[config.mk]
export PLATFORM = ihp-sg13g2
export DESIGN_NAME = tdc_pulse_pair_gen
export DESIGN_NICKNAME = d
export VERILOG_FILES = /design/src/rtl/tdc_pkg.sv /design/src/rtl/tdc_pulse_window.sv /design/src/rtl/tdc_pulse_pair_gen.sv
export SDC_FILE = /design/constraint.sdc
export NUM_CORES = 1
export LEC_CHECK = 0
export ABC_CLOCK_PERIOD_IN_PS = 3150
export BUFFER_PORTS_ARGS = -buffer_cell sg13g2_buf_2
export CORE_ASPECT_RATIO = 1.5
export CORE_MARGIN = 35
export CORE_UTILIZATION = 49
export CTS_BUF_LIST = sg13g2_buf_2
export DETAILED_ROUTE_END_ITERATION = 10
export PLACE_DENSITY = 0.79
export SLEW_MARGIN = 30
export SYNTH_ARGS = -nofsm -noshare
export SYNTH_HDL_FRONTEND = slang
export SYNTH_SLANG_ARGS = --single-unit
[constraint.sdc]
create_clock -name clk -period 3.15 [get_ports clk]
set_input_delay 0.63 -clock clk [delete_from_list [all_inputs] [get_ports clk]]
set_output_delay 0.63 -clock clk [all_outputs]
set_load 0.1 [all_outputs]
[src/rtl/tdc_pkg.sv]
// Shared types and width constants for the TDC pulse-pair stimulus generator.
package tdc_pkg;

    localparam int unsigned DLY_W = 8;
    localparam int unsigned PW_W  = 4;
    localparam int unsigned CNT_W = 8;

    // Smallest pulse width that is actually emitted; a programmed width of 0 maps to this.
    localparam int unsigned W_MIN = 1;

    typedef enum logic [1:0] {
        IDLE,
        PAIR,
        GAP
    } state_e;

endpackage

[src/rtl/tdc_pulse_window.sv]
// Registered start/stop window comparators for one pulse pair at offset t.
module tdc_pulse_window #(
    parameter int unsigned DLY_W = 8,
    parameter int unsigned PW_W  = 4
) (
    input  logic             clk,
    input  logic             rst,
    input  logic             en,
    input  logic [DLY_W:0]   t,
    input  logic [DLY_W-1:0] d,
    input  logic [PW_W-1:0]  w,
    output logic             start_o,
    output logic             stop_o
);

    logic [DLY_W:0] d_ext;
    logic [DLY_W:0] w_ext;
    logic [DLY_W:0] stop_end;

    // Extra bit keeps D+W from overflowing at the maximum settings.
    assign d_ext    = {1'b0, d};
    assign w_ext    = {{(DLY_W + 1 - PW_W){1'b0}}, w};
    assign stop_end = d_ext + w_ext;

    always_ff @(posedge clk or posedge rst) begin
        if (rst) begin
            start_o <= 1'b0;
            stop_o  <= 1'b0;
        end else begin
            start_o <= en && (t < w_ext);
            stop_o  <= en && (t >= d_ext) && (t < stop_end);
        end
    end

endmodule

[src/rtl/tdc_pulse_pair_gen.sv]
// Burst sequencer emitting start/stop pulse pairs with programmable spacing, width and gap.
module tdc_pulse_pair_gen #(
    parameter int unsigned DLY_W = 8,
    parameter int unsigned PW_W  = 4,
    parameter int unsigned CNT_W = 8
) (
    input  logic             clk,
    input  logic             rst,
    input  logic             trig,
    input  logic             abort,
    input  logic [DLY_W-1:0] cfg_delay,
    input  logic [PW_W-1:0]  cfg_width,
    input  logic [DLY_W-1:0] cfg_gap,
    input  logic [CNT_W-1:0] cfg_repeat,
    output logic             start_o,
    output logic             stop_o,
    output logic             busy,
    output logic             done,
    output logic [CNT_W-1:0] pair_cnt
);

    import tdc_pkg::*;

    state_e             state_q, state_n;
    logic [DLY_W:0]     t_q, t_n;
    logic [DLY_W-1:0]   gap_q, gap_n;
    logic [CNT_W-1:0]   rem_q, rem_n;
    logic [CNT_W-1:0]   cnt_n;
    logic [DLY_W-1:0]   d_q, d_n;
    logic [PW_W-1:0]    w_q, w_n;
    logic [DLY_W-1:0]   g_q, g_n;
    logic               busy_n;
    logic               done_n;
    logic [DLY_W:0]     last_t;

    assign last_t = {1'b0, d_q} + {{(DLY_W + 1 - PW_W){1'b0}}, w_q} - (DLY_W + 1)'(1);

    always_ff @(posedge clk or posedge rst) begin
        if (rst) begin
            state_q  <= IDLE;
            t_q      <= '0;
            gap_q    <= '0;
            rem_q    <= '0;
            pair_cnt <= '0;
            d_q      <= '0;
            w_q      <= '0;
            g_q      <= '0;
            busy     <= 1'b0;
            done     <= 1'b0;
        end else begin
            state_q  <= state_n;
            t_q      <= t_n;
            gap_q    <= gap_n;
            rem_q    <= rem_n;
            pair_cnt <= cnt_n;
            d_q      <= d_n;
            w_q      <= w_n;
            g_q      <= g_n;
            busy     <= busy_n;
            done     <= done_n;
        end
    end

    always_comb begin
        state_n = state_q;
        t_n     = t_q;
        gap_n   = gap_q;
        rem_n   = rem_q;
        cnt_n   = pair_cnt;
        d_n     = d_q;
        w_n     = w_q;
        g_n     = g_q;
        busy_n  = busy;
        done_n  = 1'b0;
        unique case (state_q)
            IDLE: begin
                if (trig && !abort) begin
                    d_n     = cfg_delay;
                    w_n     = (cfg_width == '0) ? PW_W'(W_MIN) : cfg_width;
                    g_n     = cfg_gap;
                    rem_n   = cfg_repeat;
                    cnt_n   = '0;
                    t_n     = '0;
                    busy_n  = 1'b1;
                    state_n = PAIR;
                end
            end
            PAIR: begin
                if (abort) begin
                    busy_n  = 1'b0;
                    state_n = IDLE;
                end else if (t_q == last_t) begin
                    cnt_n = pair_cnt + 1'b1;
                    t_n   = '0;
                    if (rem_q == '0) begin
                        busy_n  = 1'b0;
                        done_n  = 1'b1;
                        state_n = IDLE;
                    end else begin
                        rem_n = rem_q - 1'b1;
                        if (g_q != '0) begin
                            gap_n   = g_q;
                            state_n = GAP;
                        end
                    end
                end else begin
                    t_n = t_q + 1'b1;
                end
            end
            GAP: begin
                if (abort) begin
                    busy_n  = 1'b0;
                    state_n = IDLE;
                end else if (gap_q == DLY_W'(1)) begin
                    t_n     = '0;
                    state_n = PAIR;
                end else begin
                    gap_n = gap_q - 1'b1;
                end
            end
            default: state_n = IDLE;
        endcase
    end

    // Window sees next-state values so the registered pulses line up with busy.
    tdc_pulse_window #(
        .DLY_W (DLY_W),
        .PW_W  (PW_W)
    ) u_window (
        .clk     (clk),
        .rst     (rst),
        .en      (state_n == PAIR),
        .t       (t_n),
        .d       (d_n),
        .w       (w_n),
        .start_o (start_o),
        .stop_o  (stop_o)
    );

endmodule

**Word-level counts from Yosys, hierarchy flattened**

Cells that the tools add are included.

- Bits in read-only memories: 0
- Memories: 0
- Memory bits (writable): 0
- Bits in latches: 0
- Bits of input ports: 32
- Register bits after elaboration: 59

- Div/mod/pow operators: 0
- Bitwise gates (word level): 0
- Equal/unequal tests: 15
- Reductions and logical operators: 17
- Shifts and indexed selects: 0
- Add/subtract/negate cells: 7
- Multipliers: 0
- $lt $le $gt $ge: 3
- Muxes and demuxes: 45

Operator list:

| cell | count |
|---|---|
| $mux 8 | 15 |
| $pmux 8 s2 | 3 |
| $mux 9 | 5 |
| $pmux 9 s3 | 1 |
| $add 8x4->9 | 2 |
| $ne 2x2->1 const B | 8 |
| $sub 8x1->8 const B | 2 |
| $mux 2 | 7 |
| $mux 4 | 3 |
| $reduce_and 5->1 | 2 |
| $add 9x1->9 const B | 1 |
| $eq 9x9->1 | 1 |
| $ge 9x8->1 | 1 |
| $lt 9x4->1 | 1 |
| $lt 9x9->1 | 1 |
| $mux 1 | 9 |
| $sub 9x1->9 const B | 1 |
| $add 8x1->8 const B | 1 |
| $eq 8x1->1 const B | 1 |
| $logic_not 8->1 | 1 |
| $reduce_bool 8->1 | 1 |
| $reduce_and 7->1 | 1 |
| $ne 3x3->1 const B | 2 |
| $pmux 2 s3 | 1 |
| 11 further kinds | 16 |

**Longest topological paths before layout**

Gate-level depths: netlist of run 1.

- Depth in word-level cells: 9
- Mapped depth: 18
- Depth with buffers taken out: 13

**By module**

A second synthesis of run 1 with hierarchy kept.

- Cells, all modules: 605
- Area total of the unflattened synthesis: 8,460.0 sq um

Modules (own cells, without submodules):

| module | area each (sq um) | seq. area each (sq um) | instances | cells an instance |
|---|---|---|---|---|
| tdc_pulse_pair_gen | 7,464.0 | 2,792.4 | 1 | 505 |
| tdc_pulse_window | 996.0 | 98.0 | 1 | 100 |

**Worst setup path before layout of run 1**

No wires, ideal clock.

- Path type: input port to flip-flop
- From: input abort
- To: register u_window.stop_o
- Data required time: 3.030 ns
- Buffers on the path: 2
- Stages: 14
- Arrival: 2.300 ns
- Setup time: 0.120 ns
- Path slack: 0.730 ns
- Cells stage by stage: or2_1 -> buf_2 -> nor2_1 -> buf_2 -> o21ai_1 -> xnor2_1 -> xnor2_1 -> o21ai_1 -> nand4_1 -> a221oi_1 -> or4_2 -> nand4_1 -> nand3_1 -> and4_1

- Word-level cells in the longest chain between the ends: 7
- Elaborated cells on any way between the ends: 20
- Classes of those cells: add/sub: 1; order compare: 2; eq/ne: 1; mux: 12; reduce/logical: 4

Ends and longest elaborated chain:

| element | RTL line | source |
|---|---|---|
| start: declaration | tdc_pulse_pair_gen.sv:10 | `input logic abort,` |
| $logic_not 1->1 (*) | tdc_pulse_pair_gen.sv:77 | `if (trig && !abort) begin` |
| $logic_and 1x1->1 (*) | tdc_pulse_pair_gen.sv:77 |  |
| $mux 8 (*) | tdc_pulse_pair_gen.sv:77 |  |
| $mux 8 (*) | tdc_pulse_pair_gen.sv:75 | `unique case (state_q)` |
| named net d_n[1] | tdc_pulse_pair_gen.sv:29 | `logic [DLY_W-1:0] d_q, d_n;` |
| $add 8x4->9 / $ge 9x8->1 (equally long branches) | tdc_pulse_window.sv:23, tdc_pulse_window.sv:31 |  |
| $lt 9x9->1 / $logic_and 1x1->1 (equally long branches) | tdc_pulse_window.sv:31 | `stop_o <= en && (t >= d_ext) && (t < stop_end);` |
| $logic_and 1x1->1 (*) | tdc_pulse_window.sv:31 |  |
| end signal: assignment | tdc_pulse_window.sv:31 |  |
| end: declaration | tdc_pulse_window.sv:13 | `output logic stop_o` |

Mark *: on every way through the listed nets, which the timed path passes. The rest lies on a longest branch.
A chain may end at the register's enable or synchronous reset.

**Worst setup path after layout of run 1**

- From: register w_q[2]
- To: register rem_q[3]

- Word-level cells in the longest chain between the ends: 5

Ends and longest elaborated chain:

| element | RTL line | source |
|---|---|---|
| start: declaration | tdc_pulse_pair_gen.sv:30 | `logic [PW_W-1:0] w_q, w_n;` |
| start signal: assignment | tdc_pulse_pair_gen.sv:57 | `w_q <= w_n;` |
| $add 8x4->9 | tdc_pulse_pair_gen.sv:36 | `assign last_t = {1'b0, d_q} + {{(DLY_W + 1 - PW_W){1'b0}}, w_q} - (DLY_W + 1)'(1);` |
| $sub 9x1->9 | tdc_pulse_pair_gen.sv:36 |  |
| $eq 9x9->1 | tdc_pulse_pair_gen.sv:92 | `end else if (t_q == last_t) begin` |
| $ne 2x2->1 (no line) | - |  |
| $reduce_and 5->1 (no line) | - |  |
| end signal: assignment | tdc_pulse_pair_gen.sv:54 | `rem_q <= rem_n;` |
| end: declaration | tdc_pulse_pair_gen.sv:27 | `logic [CNT_W-1:0] rem_q, rem_n;` |

No other way between the ends.

==> flow_metrics.env, run 1 <==
export IMPL_die_width_um=176
export IMPL_via_count=4746
export IMPL_vdd_ir_drop_worst_mv=2.78
export IMPL_synth_compound_area_share=0.199
export IMPL_syn_instance_count=613
export IMPL_tightest_slew_ns=0.397
export IMPL_fanout_violations=1
export IMPL_postRouteAntennaNets=0
export IMPL_flow_area_growth_from_synthesis_pct=4.49
export IMPL_clk_transition_reported_paths_ns=0.05
export IMPL_power_share_sequential=0.553
export IMPL_cellPowerDensity_nw_per_um2=262
export IMPL_initial_utilization=0.507
export IMPL_power_switching_fraction=0.313
export IMPL_drive_above_1_share=0.103
export IMPL_core_area_sq_um=16400
export IMPL_cp_end_kind="flip-flop"
export IMPL_tritoncts_num_buffers=17
export IMPL_drc=0
export IMPL_run_status="complete, but fails checks"
export IMPL_holdBufCountCts=0
export IMPL_synth_simple_gate_area_share=0.275
export IMPL_netlist_cell_type_count=35
export IMPL_cp_data_arrival_time_ns=2.98
export IMPL_crit_path_max_fanout=7
export IMPL_power_total_mw=2.28
export IMPL_placement_io_buffers=43
export IMPL_global_route_wire_length_before_repair_um=28500
export IMPL_synth_comb_area_leader="simple AND/OR/NAND/NOR gates"
export IMPL_p_clk_frac=0.125
export IMPL_drt_pre_antenna_iters=6
export IMPL_critical_path_reg2reg_endpoint="rem_q[3]$_DFFE_PP0P_"
export IMPL_antennaDiodeCount=0
export IMPL_grt_setup_unrepaired="false"
export IMPL_power_combinational_fraction=0.322
export IMPL_setup_total_negative_slack_ns=0
export IMPL_cts_sink_cnt=59
export IMPL_layout_cells_most_common="sg13g2_o21ai_1"
export IMPL_placement_cell_area_sq_um=8520
export IMPL_netlist_area_sq_um=8330
export IMPL_grt_start_max_net_pins=17
export IMPL_slew_headroom=0.842
export IMPL_drt_initial_drc_count=309
export IMPL_report_final_setup_viol=0
export IMPL_grt_pass1_vias=4357
export IMPL_final_hold_viol_count=0
export IMPL_failed_checks="max-fanout violations"
export IMPL_fp_dieH_um=230
export IMPL_avgRoutedWirePerCell_um=27.4
export IMPL_syn_avg_cell_area_sq_um=13.6
export IMPL_worst_skew_pair_late_latency_ns=0.34
export IMPL_rrSetupSlack_ns=0.37
export IMPL_filler_cell_count=997
export IMPL_register_area_sq_um=2890
export IMPL_holdPathStages=2
export IMPL_synthMuxAreaShare=0.0370
export IMPL_grt_usage=0.0615
export IMPL_layout_cell_area_non_filler_sq_um=8700
export IMPL_origin_of_the_worst_min_delay_path="pair_cnt[3]$_DFFE_PP0P_"
export IMPL_avgViaCountPerCell=7.09
export IMPL_well_tap_count=0
export IMPL_critPathKind="reg2reg"
export IMPL_clock_skew_final_ns=0.0173
export IMPL_gr_total_overflow=0
export IMPL_finalCritPeriodShare=0.881
export IMPL_mostFrequentLayoutCells="83 x sg13g2_o21ai_1, 60 x sg13g2_buf_2, 59 x sg13g2_dfrbpq_1"
export IMPL_dp_hpwl_um=15000
export IMPL_min_to="pair_cnt[3]$_DFFE_PP0P_"
export IMPL_final_max_slew_viol_count=0
export IMPL_place_congestion=0.519
export IMPL_ys_flop_type="sg13g2_dfrbpq_1"
export IMPL_timing_critical_path_from_type="flip-flop"
export IMPL_synth_net_count=645
export IMPL_synth_sequential_area_ratio=0.347
export IMPL_tritoncts="done"
export IMPL_clock_path_buffers=2
export IMPL_leakage_nw=510
export IMPL_cts_repair_timing_setup_buffer_count=0
export IMPL_internal_power_mw=1.56
export IMPL_final_nets=698
export IMPL_post_cts_resized=0
export IMPL_routed_wl_um=18400
export IMPL_grt_antenna_before_repair=0
export IMPL_clock_tree_root_cell="sg13g2_buf_2"
export IMPL_final_min_clock_period_ns=2.78
export IMPL_ys_warn_count=1
export IMPL_cp_required_ns=3.36
export IMPL_ioPinCount=44
export IMPL_clock_fmax_ghz=0.360
export IMPL_timing_reg2reg_worst_path_depth=15
export IMPL_max_cap_violations=0
export IMPL_die_area_sq_um=40500
export IMPL_total_switching_power_mw=0.712
export IMPL_std_cell_rows=41
export IMPL_post_synth_xor_area_fraction=0.0593
export IMPL_rr_startpoint="w_q[2]$_DFF_PP0_"
export IMPL_cts_htree_levels=4
export IMPL_min_delay_path_class="reg2reg"
export IMPL_ys_seq_elements=59
export IMPL_multi_input_comb_area_sq_um=4750
final cells by class:
type                       instances  share of cell area
clock inverter                     5             0.00313
multi-input combinational        467               0.546
timing repair buffer              81              0.0765
clock buffer                      17              0.0177
inverter                          40              0.0250
sequential                        59               0.332
critical path, cell delays in order, from the launching register on:
cell and delay (ns):
sg13g2_dfrbpq_1 0.22, sg13g2_buf_1 0.16, sg13g2_or2_1 0.20, sg13g2_o21ai_1 0.16, sg13g2_nand3_1 0.12, sg13g2_a221oi_1 0.18, sg13g2_o21ai_1 0.11, sg13g2_nor4_2 0.31
sg13g2_buf_1 0.18, sg13g2_and2_1 0.17, sg13g2_a21o_1 0.15, sg13g2_and2_1 0.18, sg13g2_o21ai_1 0.16, sg13g2_buf_1 0.17, sg13g2_o21ai_1 0.13, sg13g2_o21ai_1 0.06
per-layer routing:
| metal | routed length, um | vias to the layer above | track usage |
|---|---|---|---|
| Metal2 | 9870 | 2201 | 0.170 |
| Metal3 | 6810 | 252 | 0.0811 |
| Metal4 | 1620 | 7 | 0.00559 |
| Metal5 | 47 | - | 0 |
| Metal1 | - | 2286 | - |
through the flow:
step | setup slack (ns) | std cells | utilization | hold slack (ns)
after CTS | 0.411 | 669 | 0.529 | 0.306
after detailed placement | 0.245 | 647 | 0.518 | 0.291
final | 0.375 | 669 | 0.529 | 0.305
after floorplan | 0.730 | 613 | - | 0.268
after global placement | 0.368 | 647 | 0.518 | 0.284
after global routing | 0.128 | 669 | 0.529 | 0.325
worst max-delay path by stage:
stage | cells after the start | startpoint | endpoint | slack, ns
floorplan | 14 | abort | u_window.stop_o$_DFF_PP0_ | 0.73
global placement | 13 | trig | u_window.stop_o$_DFF_PP0_ | 0.37
detailed placement | 13 | trig | u_window.stop_o$_DFF_PP0_ | 0.24
CTS | 14 | d_q[2]$_DFF_PP0_ | rem_q[3]$_DFFE_PP0P_ | 0.41
global route | 13 | w_q[1]$_DFF_PP0_ | u_window.start_o$_DFF_PP0_ | 0.13
finish | 15 | w_q[2]$_DFF_PP0_ | rem_q[3]$_DFFE_PP0P_ | 0.37
synthesized netlist by cell type (all sizes together) (17+ instances only):
| master | instances | area, sq um |
|---|---|---|
| inv | 40 | 218 |
| and2 | 23 | 209 |
| nor2 | 55 | 403 |
| o21ai | 83 | 753 |
| nand2b | 18 | 163 |
| nand3 | 28 | 254 |
| nand2 | 49 | 356 |
| a21oi | 32 | 301 |
| nor3 | 22 | 207 |
| buf | 47 | 474 |
| xnor2 | 25 | 363 |
| a22oi | 20 | 217 |
| dfrbpq | 59 | 2890 |
| mux2 | 17 | 308 |
registers in the layout (all words and copies together) (netlist names):
name	count
g_q	8
rem_q	8
w_q	4
d_q	8
done	1
u_window.start_o	1
u_window.stop_o	1
state_q	2
t_q	9
pair_cnt	8
busy	1
gap_q	8
power groups by stage:
stage / registers [mW] / clock network, mW / logic, mW
after floorplan: 1.25 / 0 / 0.586
after global placement: 1.27 / 0 / 0.697
after detailed placement: 1.27 / 0 / 0.717
after CTS: 1.26 / 0.291 / 0.722
after global routing: 1.27 / 0.322 / 0.808
final: 1.26 / 0.285 / 0.734
kinds of logic (layout without fill, tap and decap cells):
kind of cell | Yosys count | count (layout)
AOI/OAI and AO/OA | 163 | 163
xor gates and xnor gates | 34 | 34
and+or+nand+nor | 253 | 253
muxes | 17 | 17
buffers and inverters | 87 | 143
DFF | 59 | 59
Note: power is estimated with default switching activity, not from simulation.
==> run 2: changes to the inputs <==
==> constraint.sdc (replaced) <==
create_clock -name clk -period 3.15 [get_ports clk]
set_input_delay 0.4725 -clock clk [delete_from_list [all_inputs] [get_ports clk]]
set_output_delay 0.4725 -clock clk [all_outputs]
set_load 0.1 [all_outputs]
==> run 2 against run 1 <==
- the run still ends with max-fanout violations unresolved
- global-route usage about the same
- critical path depth down 1
- fmax up 0.51%
- die area unchanged
- non-clock buffer count unchanged
- utilization unchanged
- register-to-register slack about the same
- worst hold slack better by 0.0024 ns
- first-iteration DRC count up 19%
- sequential power about the same
- sequential share of layout area unchanged
- clock power about the same
- critical path type unchanged
- critical endpoint is now rem_q[2]$_DFFE_PP0P_
- largest power group unchanged
==> flow_metrics.env, run 2 (synthesis results as in run 1) <==
export IMPL_gr_total_overflow=0
export IMPL_avgRoutedWirePerCell_um=27.5
export IMPL_clock_tree_root_cell="sg13g2_buf_2"
export IMPL_postRouteAntennaNets=0
export IMPL_placement_cell_area_sq_um=8520
export IMPL_grt_metal4_usage=0.00208
export IMPL_rr_startpoint="d_q[1]$_DFF_PP0_"
export IMPL_total_switching_power_mw=0.722
export IMPL_largest_register_ff_count=9
export IMPL_critPathKind="reg2reg"
export IMPL_origin_of_the_worst_min_delay_path="rem_q[4]$_DFFE_PP0P_"
export IMPL_holdBufCountCts=0
export IMPL_grt_pass1_vias=4456
export IMPL_flow_area_growth_from_synthesis_pct=4.49
export IMPL_ioPinCount=44
export IMPL_max_cap_violations=0
export IMPL_detailedPlace_worstSlack_ns=0.232
export IMPL_metal2_usage=0.171
export IMPL_antennaDiodeCount=0
export IMPL_final_hold_viol_count=0
export IMPL_placement_io_buffers=43
export IMPL_metal3_track_demand_over_resource=0.0837
export IMPL_std_cell_rows=41
export IMPL_vdd_ir_drop_worst_mv=2.75
export IMPL_min_delay_path_class="reg2reg"
export IMPL_fp_dieH_um=230
export IMPL_via_count=4771
export IMPL_cp_end_kind="flip-flop"
export IMPL_cp_data_arrival_time_ns=2.96
export IMPL_clk_transition_reported_paths_ns=0.06
export IMPL_power_total_mw=2.29
export IMPL_number_of_buffers_and_inverters_on_the_critical_path=2
export IMPL_grt_usage=0.0616
export IMPL_top_register="t_q"
export IMPL_routed_wl_um=18400
export IMPL_drc=0
export IMPL_cts_sink_cnt=59
export IMPL_internal_power_mw=1.56
export IMPL_clock_fmax_ghz=0.362
export IMPL_layout_cells_non_filler=669
export IMPL_final_core_util=0.529
export IMPL_tritoncts="done"
export IMPL_instance_count_after_placement_with_tap_cells_included=647
export IMPL_cp_required_ns=3.35
export IMPL_final_max_slew_viol_count=0
export IMPL_final_nets=698
export IMPL_initial_utilization=0.507
export IMPL_well_tap_count=0
export IMPL_setup_total_negative_slack_ns=0
export IMPL_avgViaCountPerCell=7.13
export IMPL_core_area_sq_um=16400
export IMPL_grt_start_max_net_pins=17
export IMPL_timing_reg2reg_worst_path_depth=14
export IMPL_final_min_clock_period_ns=2.76
export IMPL_mostFrequentLayoutCells="83 x sg13g2_o21ai_1, 60 x sg13g2_buf_2, 59 x sg13g2_dfrbpq_1"
export IMPL_timing_critical_path_from_type="flip-flop"
export IMPL_tritoncts_num_buffers=17
export IMPL_critPathMaxStageDelay_ns=0.33
export IMPL_drive_above_1_share=0.103
export IMPL_grt_setup_unrepaired="false"
export IMPL_cts_htree_levels=4
export IMPL_slowest_stage_cell_crit_path="sg13g2_or4_1"
export IMPL_layout_cell_area_non_filler_sq_um=8700
export IMPL_run_status="complete, but fails checks"
export IMPL_min_to="rem_q[4]$_DFFE_PP0P_"
export IMPL_critical_path_reg2reg_endpoint="rem_q[2]$_DFFE_PP0P_"
export IMPL_crit_path_max_fanout=7
export IMPL_clock_skew_final_ns=0.0145
export IMPL_drt_initial_drc_count=368
export IMPL_worst_slack_ns=0.389
export IMPL_global_route_wire_length_before_repair_um=28700
export IMPL_critical_path_top_delay_family="simple AND/OR/NAND/NOR gates"
export IMPL_cts_repair_timing_setup_buffer_count=0
export IMPL_holdWs_ns=0.308
export IMPL_failed_checks="max-fanout violations"
export IMPL_layout_cells_most_common="sg13g2_o21ai_1"
export IMPL_crit_top_cell="sg13g2_o21ai_1"
export IMPL_p_clk_frac=0.126
export IMPL_slew_headroom=0.870
export IMPL_post_cts_resized=0
export IMPL_place_congestion=0.523
export IMPL_finalCritPeriodShare=0.877
export IMPL_power_share_sequential=0.550
export IMPL_holdPathStages=2
export IMPL_timing_critical_path_cells="or4_1 -> o21ai_1 -> nand3_1 -> a221oi_1 -> o21ai_1 -> nor4_2 -> buf_1 -> and2_1 -> a21o_1 -> and2_1 -> o21ai_1 -> buf_1 -> o21ai_1 -> o21ai_1"
export IMPL_drt_pre_antenna_iters=5
export IMPL_rrSetupSlack_ns=0.39
export IMPL_die_area_sq_um=40500
export IMPL_grt_antenna_before_repair=0
export IMPL_power_combinational_fraction=0.324
export IMPL_grt_busiest_layer="Metal2"
export IMPL_report_final_setup_viol=0
export IMPL_die_width_um=176
export IMPL_clock_path_buffers=2
export IMPL_cellPowerDensity_nw_per_um2=263
export IMPL_leakage_nw=516
export IMPL_power_switching_fraction=0.316
export IMPL_dp_hpwl_um=15000
export IMPL_tightest_slew_ns=0.327
export IMPL_fanout_violations=1
export IMPL_worst_skew_pair_late_latency_ns=0.33
[run 2: area by class of cell]
type / count / area (sq um)
repair buffers: 81 / 666
inverters: 40 / 218
clock inverters: 5 / 27.2
multi-input cells: 467 / 4750
flip-flops and latches: 59 / 2890
clock buffers: 17 / 154
fillers: 969 / 7740
[run 2: power by group through the flow]
stage	registers, mW	logic [mW]	clock network (mW)
floorplan	1.25	0.586	0
global placement	1.27	0.702	0
detailed placement	1.27	0.724	0
CTS	1.26	0.729	0.293
global route	1.27	0.818	0.327
finish	1.26	0.742	0.288
[run 2: how the worst max path moves through the flow]
| stage | start | end | cells after the start |
|---|---|---|---|
| 2_1_floorplan | abort | u_window.stop_o$_DFF_PP0_ | 14 |
| 3_3_place_gp | trig | u_window.stop_o$_DFF_PP0_ | 14 |
| 3_5_place_dp | trig | u_window.stop_o$_DFF_PP0_ | 14 |
| 4_1_cts | d_q[1]$_DFF_PP0_ | rem_q[2]$_DFFE_PP0P_ | 14 |
| 5_1_grt | d_q[1]$_DFF_PP0_ | rem_q[3]$_DFFE_PP0P_ | 14 |
| 6_report | d_q[1]$_DFF_PP0_ | rem_q[2]$_DFFE_PP0P_ | 14 |
[run 2: worst register-to-register path, stage by stage (launching register included)]
cell and delay [ns]:
sg13g2_dfrbpq_1 0.24, sg13g2_or4_1 0.33, sg13g2_o21ai_1 0.16, sg13g2_nand3_1 0.11, sg13g2_a221oi_1 0.18, sg13g2_o21ai_1 0.11
sg13g2_nor4_2 0.31, sg13g2_buf_1 0.17, sg13g2_and2_1 0.18, sg13g2_a21o_1 0.15, sg13g2_and2_1 0.19, sg13g2_o21ai_1 0.16
sg13g2_buf_1 0.17, sg13g2_o21ai_1 0.12, sg13g2_o21ai_1 0.06
[run 2: routing by layer]
layer	up-vias	wire length, um
Metal4	5	1530
Metal5	-	35
Metal1	2285	-
Metal2	2178	9920
Metal3	303	6910
==> run 3: changes to the inputs <==
- ABC_AREA: default -> 1
- PLACE_DENSITY: 0.79 -> 0.8
==> run 3 against run 2 <==
- the run still ends with max-fanout violations unresolved
- clock-buffer cell count is the same
- cell count down 9.4%
- first-iteration DRC count shrank 36%
- synthesized area is 15% lower
- critical path type is now in2reg
- critical endpoint is now u_window.stop_o$_DFF_PP0_
==> flow_metrics.env, run 3 <==
export IMPL_power_total_mw=2.34
export IMPL_place_congestion=0.490
export IMPL_netlist_cell_type_count=33
export IMPL_core_area_sq_um=14000
export IMPL_max_cap_violations=0
export IMPL_ys_seq_elements=59
export IMPL_final_hold_viol_count=0
export IMPL_cp_required_ns=3.36
export IMPL_critical_path_reg2reg_endpoint="u_window.stop_o$_DFF_PP0_"
export IMPL_die_width_um=168
export IMPL_failed_checks="max-fanout violations"
export IMPL_cts_htree_levels=4
export IMPL_grt_start_max_net_pins=17
export IMPL_worst_slack_ns=0.631
export IMPL_clock_tree_root_cell="sg13g2_buf_2"
export IMPL_final_nets=635
export IMPL_detailedPlace_worstSlack_ns=0.327
export IMPL_layout_cells_most_common="sg13g2_nand2_1"
export IMPL_drt_pre_antenna_iters=4
export IMPL_avgViaCountPerCell=5.87
export IMPL_clock_fmax_ghz=0.397
export IMPL_tritoncts_num_buffers=17
export IMPL_via_count=3558
export IMPL_ys_flop_type="sg13g2_dfrbpq_1"
export IMPL_largest_register_ff_count=9
export IMPL_ys_warn_count=1
export IMPL_drc=0
export IMPL_grt_antenna_before_repair=0
export IMPL_cts_repair_timing_setup_buffer_count=0
export IMPL_worst_skew_pair_late_latency_ns=0.32
export IMPL_ioPinCount=44
export IMPL_well_tap_count=0
export IMPL_final_min_clock_period_ns=2.52
export IMPL_grt_pass1_vias=3414
export IMPL_origin_of_the_worst_min_delay_path="busy$_DFFE_PP0P_"
export IMPL_routed_wl_um=13500
export IMPL_report_final_setup_viol=0
export IMPL_drt_initial_drc_count=236
export IMPL_netlist_area_sq_um=7050
export IMPL_final_core_util=0.544
export IMPL_drive_above_1_share=0.130
export IMPL_holdPathStages=2
export IMPL_vdd_ir_drop_worst_mv=3.77
export IMPL_die_area_sq_um=36400
export IMPL_proportion_of_netlist_area_held_by_the_largest_area_contributor=0.410
export IMPL_crit_path_max_fanout=8
export IMPL_min_delay_path_class="reg2reg"
export IMPL_cp_end_kind="flip-flop"
export IMPL_initial_utilization=0.503
export IMPL_final_max_slew_viol_count=0
export IMPL_avgRoutedWirePerCell_um=22.4
export IMPL_synth_net_count=565
export IMPL_rr_startpoint="d_q[1]$_DFF_PP0_"
export IMPL_mostFrequentLayoutCells="93 x sg13g2_nand2_1, 77 x sg13g2_inv_1, 67 x sg13g2_nor2_1"
export IMPL_clock_path_buffers=2
export IMPL_layout_cells_non_filler=606
export IMPL_syn_avg_cell_area_sq_um=13.2
export IMPL_min_to="busy$_DFFE_PP0P_"
export IMPL_antennaDiodeCount=0
export IMPL_rrSetupSlack_ns=0.65
export IMPL_flow_area_growth_from_synthesis_pct=8.09
export IMPL_clk_transition_reported_paths_ns=0.05
export IMPL_global_route_wire_length_before_repair_um=21400
export IMPL_timing_reg2reg_worst_path_depth=20
export IMPL_synth_most_common_cell="sg13g2_nand2_1"
export IMPL_cts_sink_cnt=59
export IMPL_cellPowerDensity_nw_per_um2=308
export IMPL_synth_top_cells_by_count="93 x sg13g2_nand2_1, 72 x sg13g2_inv_1, 67 x sg13g2_nor2_1, 59 x sg13g2_dfrbpq_1, 38 x sg13g2_o21ai_1"
export IMPL_placement_io_buffers=43
export IMPL_clock_skew_final_ns=0.00917
export IMPL_cp_data_arrival_time_ns=2.73
export IMPL_fanout_violations=1
export IMPL_synth_sequential_area_ratio=0.410
export IMPL_finalCritPeriodShare=0.800
export IMPL_run_status="complete, but fails checks"
export IMPL_timing_critical_path_from_type="input pin"
export IMPL_grt_usage=0.0509
export IMPL_instance_count_after_placement_with_tap_cells_included=584
export IMPL_netlist_top_cell_by_area="sg13g2_dfrbpq_1"
export IMPL_critPathKind="in2reg"
export IMPL_slew_headroom=0.873
export IMPL_postRouteAntennaNets=0
export IMPL_crit_start="abort"
export IMPL_fp_dieH_um=217
export IMPL_synth_area_top_cells="sg13g2_dfrbpq_1 41%, sg13g2_nand2_1 9.6%, sg13g2_nor2_1 6.9%"
export IMPL_leakage_nw=421
export IMPL_top_register="t_q"
export IMPL_syn_instance_count=533
export IMPL_tritoncts="done"
export IMPL_std_cell_rows=38
export IMPL_tightest_slew_ns=0.318
export IMPL_holdBufCountCts=0
export IMPL_post_cts_resized=0
export IMPL_grt_setup_unrepaired="false"
export IMPL_gr_total_overflow=0
export IMPL_setup_total_negative_slack_ns=0
export IMPL_dp_hpwl_um=11200
run 3: cell count changes after synthesis, moves of 11 or more:
cell and delta:
sg13g2_o21ai_1 -45, sg13g2_inv_1 +32, sg13g2_a221oi_1 -16, sg13g2_nor2_1 +13, sg13g2_nand2_1 +44, sg13g2_nor3_1 -12, sg13g2_nand2b_1 -11, sg13g2_buf_1 -20
sg13g2_and2_1 -17, sg13g2_a22oi_1 -11
run 3: worst max-delay path by stage:
| stage | to | slack, ns | cells after the start |
|---|---|---|---|
| 2_1_floorplan | u_window.stop_o$_DFF_PP0_ | 0.88 | 17 |
| 3_3_place_gp | u_window.stop_o$_DFF_PP0_ | 0.46 | 18 |
| 3_5_place_dp | u_window.stop_o$_DFF_PP0_ | 0.33 | 20 |
| 4_1_cts | u_window.stop_o$_DFF_PP0_ | 0.66 | 20 |
| 5_1_grt | u_window.stop_o$_DFF_PP0_ | 0.35 | 20 |
| 6_report | u_window.stop_o$_DFF_PP0_ | 0.63 | 18 |
run 3: cell families (layout without fill, tap and decap cells):
| family | after synthesis | after routing | synth area share |
|---|---|---|---|
| multiplexers | 9 | 9 | 0.0234 |
| AND/OR/NAND/NOR | 253 | 253 | 0.296 |
| buffers and inverters | 91 | 164 | 0.0842 |
| XOR/XNOR | 33 | 33 | 0.0680 |
| flip-flops | 59 | 59 | 0.410 |
| AO/OA/AOI/OAI | 88 | 88 | 0.118 |
run 3: cell type report:
type                            instances  area [sq um]
Fill cell                             849          6380
Multi-Input combinational cell        383          3560
Sequential cell                        59          2890
Timing Repair Buffer                   65           550
Inverter                               77           432
Clock buffer                           17           154
Clock inverter                          5          27.2
run 3: power by group:
part | internal, mW | switching (mW)
Sequential | 1.22 | 0.0849
Clock | 0.109 | 0.167
Combinational | 0.302 | 0.456
Total | 1.64 | 0.708
run 3: metal layers:
metal / GRT usage / routed length (um) / vias up
Metal5: 0 / 26 / -
Metal3: 0.0672 / 4950 / 123
Metal2: 0.145 / 7770 / 1535
Metal4: 0 / 803 / 4
Metal1: - / - / 1896
run 3: through the flow:
| step | hold slack [ns] | instance area [sq um] |
|---|---|---|
| 2_1_floorplan | 0.289 | 7050 |
| 3_3_place_gp | 0.288 | 7430 |
| 3_5_place_dp | 0.295 | 7430 |
| 4_1_cts | 0.296 | 7620 |
| 5_1_grt | 0.260 | 7620 |
| 6_report | 0.310 | 7620 |
run 3: worst max-delay path: stages:
cell and delay, ns:
sg13g2_buf_2 0.09, sg13g2_inv_4 0.03, sg13g2_nand3_1 0.12, sg13g2_nor2_2 0.18
sg13g2_buf_1 0.18, sg13g2_mux2_2 0.23, sg13g2_xnor2_1 0.18, sg13g2_a21oi_2 0.12
sg13g2_nand2_2 0.05, sg13g2_nand2_2 0.06, sg13g2_o21ai_1 0.14, sg13g2_and2_2 0.16
sg13g2_nand3_1 0.19, sg13g2_o21ai_1 0.17, sg13g2_nor2b_2 0.15, sg13g2_nand3b_1 0.09
sg13g2_a21oi_1 0.08, sg13g2_nor2_1 0.04
